[src/rtl/mux4_rr_arbiter.sv]
// mux4_rr_arbiter
//   Shares one 4:1 select path between four requesters (a, b, c, d).
//   Round-robin arbitration with bounded bursts of up to MAX_BURST beats.
//   The winner drives the registered select pair s1/s0 and a one-hot grant.
//   Each beat copies the selected input into y and raises y_valid.
//
// Parameters
//   DW        data width of a, b, c, d and y
//   MAX_BURST maximum beats per grant, 1..15
//
// Ports
//   clk      system clock, rising edge
//   rst      synchronous reset, active-high
//   req[3:0] request bits (0=a, 1=b, 2=c, 3=d)
//   a,b,c,d  source data
//   gnt[3:0] registered one-hot grant (zero in IDLE)
//   s1,s0    registered mux select; the value is parked while idle
//   y        registered selected data
//   y_valid  y holds a beat taken on the previous edge
//   busy     high while a grant is active
//
// Build option
//   ARB_FIXED_PRIO_EN  when defined, the lowest-index request always wins
//                      and the round-robin pointer is not built.
//
// state | meaning
// IDLE  | no grant; arbitrate any pending request on the next edge
// GRANT | source {s1,s0} owns the path; one beat per edge while it requests

module mux4_rr_arbiter #(
  parameter int DW        = 1,
  parameter int MAX_BURST = 4
) (
  input  logic          clk,
  input  logic          rst,
  input  logic [3:0]    req,
  input  logic [DW-1:0] a,
  input  logic [DW-1:0] b,
  input  logic [DW-1:0] c,
  input  logic [DW-1:0] d,
  output logic [3:0]    gnt,
  output logic          s0,
  output logic          s1,
  output logic [DW-1:0] y,
  output logic          y_valid,
  output logic          busy
);

  typedef enum logic {
    IDLE  = 1'b0,
    GRANT = 1'b1
  } state_t;

  localparam logic [3:0] BURST_LAST = 4'(MAX_BURST);

  state_t        state, state_nxt;
  logic [1:0]    sel, sel_nxt;
  logic [3:0]    gnt_nxt;
  logic [3:0]    beat_cnt, beat_cnt_nxt;
  logic [DW-1:0] y_nxt;
  logic          y_valid_nxt;
  logic [DW-1:0] din;
  logic [1:0]    win;
  logic          rel;

  assign s1   = sel[1];
  assign s0   = sel[0];
  assign busy = (state == GRANT);

  always_comb begin
    case (sel)
      2'd0:    din = a;
      2'd1:    din = b;
      2'd2:    din = c;
      default: din = d;
    endcase
  end

`ifdef ARB_FIXED_PRIO_EN
  always_comb begin
    win = 2'd0;
    if (req[0])      win = 2'd0;
    else if (req[1]) win = 2'd1;
    else if (req[2]) win = 2'd2;
    else if (req[3]) win = 2'd3;
  end
`else
  logic [1:0] ptr;

  // Search ptr+1, ptr+2, ptr+3 (ptr+1 assigned last, so it has priority);
  // if none of those request, ptr itself must be the requester.
  always_comb begin
    win = ptr;
    for (int k = 3; k >= 1; k--) begin
      if (req[ptr + 2'(k)]) win = ptr + 2'(k);
    end
  end

  // ptr=3 after reset makes requester 0 the first in line.
  always_ff @(posedge clk) begin
    if (rst)                        ptr <= 2'd3;
    else if (state == GRANT && rel) ptr <= sel;
  end
`endif

  always_comb begin
    state_nxt    = state;
    gnt_nxt      = gnt;
    sel_nxt      = sel;
    beat_cnt_nxt = beat_cnt;
    y_nxt        = y;
    y_valid_nxt  = 1'b0;
    rel          = 1'b0;
    case (state)
      IDLE: begin
        gnt_nxt = 4'b0000;
        if (req != 4'b0000) begin
          state_nxt    = GRANT;
          gnt_nxt      = 4'b0001 << win;
          sel_nxt      = win;
          beat_cnt_nxt = 4'd0;
        end
      end
      GRANT: begin
        if (req[sel]) begin
          y_nxt        = din;
          y_valid_nxt  = 1'b1;
          beat_cnt_nxt = beat_cnt + 4'd1;
          if (beat_cnt + 4'd1 == BURST_LAST) rel = 1'b1;
        end else begin
          rel = 1'b1;
        end
        if (rel) begin
          state_nxt    = IDLE;
          gnt_nxt      = 4'b0000;
          beat_cnt_nxt = 4'd0;
        end
      end
      default: begin
        state_nxt = IDLE;
        gnt_nxt   = 4'b0000;
      end
    endcase
  end

  always_ff @(posedge clk) begin
    if (rst) begin
      state    <= IDLE;
      gnt      <= 4'b0000;
      sel      <= 2'd0;
      beat_cnt <= 4'd0;
      y        <= '0;
      y_valid  <= 1'b0;
    end else begin
      state    <= state_nxt;
      gnt      <= gnt_nxt;
      sel      <= sel_nxt;
      beat_cnt <= beat_cnt_nxt;
      y        <= y_nxt;
      y_valid  <= y_valid_nxt;
    end
  end

endmodule

[config.mk]
export PLATFORM = asap7
export DESIGN_NAME = mux4_rr_arbiter
export DESIGN_NICKNAME = d
export VERILOG_FILES = /design/src/rtl/mux4_rr_arbiter.sv
export SDC_FILE = /design/constraint.sdc
export NUM_CORES = 1
export LEC_CHECK = 0
export BUFFER_PORTS_ARGS = -buffer_cell BUFx4_ASAP7_75t_R
export CAP_MARGIN = 20
export CORE_MARGIN = 3
export CORE_UTILIZATION = 55
export CORNER = TC
export DETAILED_ROUTE_END_ITERATION = 8
export PLACE_DENSITY = 0.85
export REMOVE_ABC_BUFFERS = 1
export SYNTH_ARGS = -nofsm -noshare
export SYNTH_HDL_FRONTEND = slang
export SYNTH_SLANG_ARGS = --single-unit
[constraint.sdc]
# times in ps, capacitances in fF
create_clock -name clk -period 560 [get_ports clk]
set_clock_uncertainty 15 [all_clocks]
set_input_delay 28 -clock clk [delete_from_list [all_inputs] [get_ports clk]]
set_output_delay 28 -clock clk [all_outputs]
set_load 0.5 [all_outputs]
Yosys cells after proc, flatten, opt, wreduce, memory -nomap -nowiden
Cells that the tools add are included.
{ "classes": {"n_addsub": 4, "n_lt_le_gt_ge": 4, "n_eq_ne": 6, "n_shift": 1, "n_mux": 27, "bitwise": 1, "reduce_logical": 7} }
{ "op_table": {"columns": ["cell", "n"], "rows": [
  ["$mux 4", 5],
  ["$pmux 4 s2", 2],
  ["$lt 2x3->1 const B", 4],
  ["$mux 1", 11],
  ["$bmux 1 s2", 4],
  ["$mux 2", 3],
  ["$reduce_and 2->1", 3],
  ["$add 2x2->2 const B", 2],
  ["$add 4x1->4 const B", 1],
  ["$eq 4x3->1 const B", 1],
  ["$reduce_bool 4->1", 1],
  ["$shl 1x2->4 const A", 1],
  ["$ne 3x1->1 const B", 1],
  ["$pmux 1 s3", 1],
  ["$add 2x1->2 const B", 1],
  ["$eq 2x1->1 const B", 1],
  ["$eq 2x2->1 const B", 1],
  ["$logic_not 2->1", 1],
  ["$ne 2x1->1 const B", 1],
  ["$ne 2x2->1 const B", 1],
  ["$pmux 1 s2", 1],
  ["$reduce_or 2->1", 1],
  ["$logic_and 1x1->1", 1],
  ["$not 1->1", 1]
]} }
{ "totals": {"register_bits": 15, "inputBits": 10, "output_inout_bits": 9, "wordCells": 57} }

Longest topological paths before layout
{ "depth": {"ltp_word": 9, "mapped_depth": 7, "depth_no_buf": 5} }

Least setup slack after synthesis
No wires, ideal clock.
{ "synth_path": {"path_type": "reg2reg", "startpoint": "reg sel[0]", "endpoint": "reg gnt[0]", "setup_ps": 20.3, "t_arrival_ps": 217.6, "required_time_ps": 524.7, "path_slack_ps": 307.1, "stages_incl_launch_ff": 8, "n_path_buf": 2, "synth_period_minus_slack_ps": 252.9, "path_cell_list": "DFFHQNx1 BUFx6f NAND2x1 OA211x2 OR3x1 BUFx6f NOR3x2 AO32x2"} }
{ "synth_between": {"elab_chain_len": 5} }
{ "synth_lines": {"columns": ["element", "line_no", "text"], "rows": [
  ["from (decl)", "57", "logic [1:0] sel, sel_nxt;"],
  ["from (signal assigned)", "157", "sel <= sel_nxt;"],
  ["$bmux 1 s2", "125", "if (req[sel]) begin"],
  ["$mux 1 (not written as such)", "125", null],
  ["$mux 1", "125", null],
  ["$mux 1", "114", "case (state)"],
  ["$ne 2x1->1 (no source line)", null, null],
  ["to (signal assigned)", "156", "gnt <= gnt_nxt;"],
  ["to (decl)", "41", "output logic [3:0] gnt,"]
]} }
No other way between the ends. The select of a mux whose other input is x is not followed.
A chain may end at the register's enable or synchronous reset.

Final worst setup path
{ "layout_path": {"startpoint": "reg sel[0]", "endpoint": "reg beat_cnt[2]"} }
{ "layout_between": {"elab_chain_len": 6, "elab_cells_between_ends": 8, "classes_between": "eq/ne: 1; mux: 6; reduce/logical: 1"} }
{ "layout_lines": {"columns": ["element", "line_no", "text"], "rows": [
  ["$bmux 1 s2 *", "125", null],
  ["$mux 1 (not written as such) *", "125", null],
  ["$mux 1", "125", null],
  ["$mux 1", "114", null],
  ["$mux 4 / $ne 3x1->1 (equally long branches)", null, null],
  ["$pmux 4 s2 / $reduce_and 2->1 (equally long branches)", null, null],
  ["to (signal assigned)", "158", "beat_cnt <= beat_cnt_nxt;"],
  ["to (decl)", "59", "logic [3:0] beat_cnt, beat_cnt_nxt;"]
]} }
Mark *: on every way between the ends. The rest lies on a longest branch, timed or not. The select of a mux whose other input is x is not followed.

==> summary.md <==
| Metric | Value |
|---|---|
| Drt pass-1 iters | `2` |
| Most frequent cells in the layout | `INVx1, BUFx4, DFFHQNx1` |
| Vias/cell | `5.83` |
| Gate power share | `30.0%` |
| Largest family of logic cells by synthesized area | `compound AO/OA/AOI/OAI gates` |
| Cell count after synthesis | `101` |
| Synthesized cell area | `12.4 µm²` |
| Compound-cell area share of the yosys netlist | `30.7%` |
| WS Path Type | `flop to flop` |
| Least-Margin Pin Slew | `82.3 ps` |
| Switching pwr | `23.6 µW` |
| FP Rows | `16` |
| Crit-path slowest cell | `DFFHQNx1` |
| RSZ-0062 raised after global routing | `false` |
| Slew HR | `74.3%` |
| Iteration-0 DRC Markers | `25` |
| Final setup fails | `0` |
| Final worst-path cycle share | `49.7%` |
| Remaining global-route overflow | `0` |
| Reg2Reg Setup Slack | `281 ps` |
| Worst-path cell chain | `NAND2x1, OA211x2, OR3x1, NOR3x2, AO32x2` |
| Critical path buffer and inverter count | `0` |
| Cell count after placement | `148` |
| I/O pins | `19` |
| Simple-gate portion of the synthesized area | `23.8%` |
| Final instance area | `15.1 µm²` |
| Total track usage | `2.69%` |
| Cts repair resizes | `0` |
| Post-layout nets | `132` |
| Peak supply drop | `1.86 mV` |
| Setup crit start kind | `flop` |
| Clock sink total | `15` |
| Final hold slack | `9.50 ps` |
| Hold-fix buffers at CTS | `1` |
| Ant diodes | `0` |
| First-pass GRT wire length | `395 µm` |
| Crit-path max FO | `8` |
| Hold EP | `beat_cnt[3]` |
| Final Util | `74.4%` |
| Sw frac | `29.4%` |
| Number of antenna-violating nets in the routed design | `0` |
| Layout cell share with drive strength beyond 1 | `38.0%` |
| Root buf cell | `BUFx2` |
| Fmax | `3590 MHz` |
| Clk pwr share | `21.3%` |
| Status | `complete, no violations` |
| Clock buffer depth | `2` |
| Core box area | `20.3 µm²` |
| Die width | `10.7 µm` |
| CTS buffer count | `3` |
| R2R depth | `5` |
| Power per cell area | `5310 nW/µm²` |
| Worst R2R End | `beat_cnt[2]` |
| Worst r2r src | `sel[0]` |
| Hold path depth | `3` |
| Insertion delay to the later sink of the worst-skew pair | `43 ps` |
| Clock transition at the registers of the reported paths | `26 ps` |
| Share of power burned in registers | `48.8%` |
| Wire length per cell | `1.61 µm` |
| Area Overhead vs Synth | `22.0%` |
| Hold Path Class | `input port to flop` |
| Vias in the first global route | `830` |
| Placed Area | `14.7 µm²` |
| Die area | `115 µm²` |
| Setup crit end kind | `flop` |
| Worst Path Arrival | `304 ps` |
| Final WL | `246 µm` |
| Period minus WS final | `279 ps` |
| Largest net degree at the start of global routing | `11` |
| Postcts setup bufs | `0` |
| Die Ht | `10.7 µm` |
| PortBufs | `18` |
| Total number of vias | `892` |
| H-Tree Depth | `1` |
| CTS tree | `done` |
| Sequential fraction of the synthesis area | `35.3%` |
| CP peak stage delay | `78 ps` |
| Syn. warnings | `1` |
| Final-report hold violation count | `0` |
| Remaining DRCs | `0` |
| Crit-path leading delay family | `simple AND/OR/NAND/NOR gates` |
| Count of pins over their slew limit | `0` |
| HP Start | `rst` |
| Setup TNS | `0 ps` |
| Post-synthesis register bit count | `15` |
| Max cap viols | `0` |
| Placer congestion estimate | `0.488` |
| Mapped Avg Cell Area | `0.123 µm²` |
| CP Data Required Time | `585 ps` |
| Internal power | `56.7 µW` |
| P_leak | `12.8 nW` |
| Post-synthesis xor/xnor area fraction | `0%` |
| Fin cells | `153` |
| Unique masters post-synth | `24` |
| Detailed-placement wirelength estimate | `210 µm` |
| Initial Util | `61.0%` |
| Adder-cell share of the synthesized area | `0%` |
[synthesized netlist by cell type]
library cell / n / share of area [%]
AO32x1: 1 / 0.94
DFFHQNx1: 15 / 35
AOI21x1: 3 / 2.8
OA31x2: 1 / 1.8
OR4x1: 1 / 0.82
AND3x2: 1 / 0.82
AOI221x1: 1 / 1.6
NOR2x1: 4 / 2.8
NAND2x1: 9 / 6.4
AO21x1: 11 / 7.8
OA21x2: 2 / 1.6
AO22x1: 3 / 3.2
BUFx4f: 1 / 0.94
AND3x1: 2 / 1.4
AO32x2: 5 / 5.3
INVx2: 1 / 0.47
OAI21x1: 1 / 0.94
NOR3x2: 1 / 2.4
OR3x1: 6 / 4.2
INVx1: 18 / 6.4
BUFx6f: 2 / 2.4
AND2x2: 3 / 2.1
OR2x2: 4 / 2.8
OA211x2: 5 / 4.7
[routing by layer]
metal  wire, µm  vias to the layer above  track usage, %
M1            -                      387               -
M2           84                      443            5.05
M3          105                       50            4.70
M4           50                       12            2.83
M5            6                        0           0.750
M6            0                        0               0
M7            0                        -               0
[per-stage QoR]
step | setup slack, ps | power [mW]
after floorplan | 294 | 0.0565
after global placement | 286 | 0.0644
after detailed placement | 282 | 0.0647
after CTS | 281 | 0.0808
after global routing | 275 | 0.0832
final | 281 | 0.0803
[registers in the layout (all words and copies together), names as in the netlist]
| register | cells |
|---|---|
| ptr | 2 |
| busy | 1 |
| gnt | 4 |
| beat_cnt | 4 |
| sel | 2 |
| y_valid | 1 |
| y | 1 |
[power groups by stage]
| stage | clock network, mW | logic, mW | registers, mW |
|---|---|---|---|
| floorplan | 0 | 0.0164 | 0.0402 |
| global placement | 0 | 0.0239 | 0.0404 |
| detailed placement | 0 | 0.0242 | 0.0405 |
| CTS | 0.0173 | 0.0243 | 0.0391 |
| global route | 0.0184 | 0.0255 | 0.0393 |
| finish | 0.0171 | 0.0241 | 0.0391 |
[tightest hold or removal path, stage by stage]
cell	delay (ps)
BUFx2	13
BUFx4	30
AOI21x1	11
[worst max-delay path by stage]
stage	slack, ps	endpoint	startpoint	cells after the start
after floorplan	294	gnt[0]	sel[0]	5
after global placement	286	gnt[0]	sel[0]	5
after detailed placement	282	gnt[2]	sel[0]	5
after CTS	281	beat_cnt[2]	sel[0]	5
after global routing	275	beat_cnt[2]	sel[0]	5
final	281	beat_cnt[2]	sel[0]	5
[cells by family after synthesis]
| kind of cell | after synthesis |
|---|---|
| AOI/OAI and AO/OA | 33 |
| buffers and inverters | 22 |
| DFF | 15 |
| and+or+nand+nor | 31 |
[layout make-up]
class | count | area, µm²
inverters | 19 | 0.846
well taps | 32 | 0.933
clock buffers | 4 | 0.292
fillers | 106 | 5.19
repair buffers | 19 | 1.91
flip-flops and latches | 15 | 4.37
multi-input cells | 64 | 6.75
(Power assumes the default switching activity.)
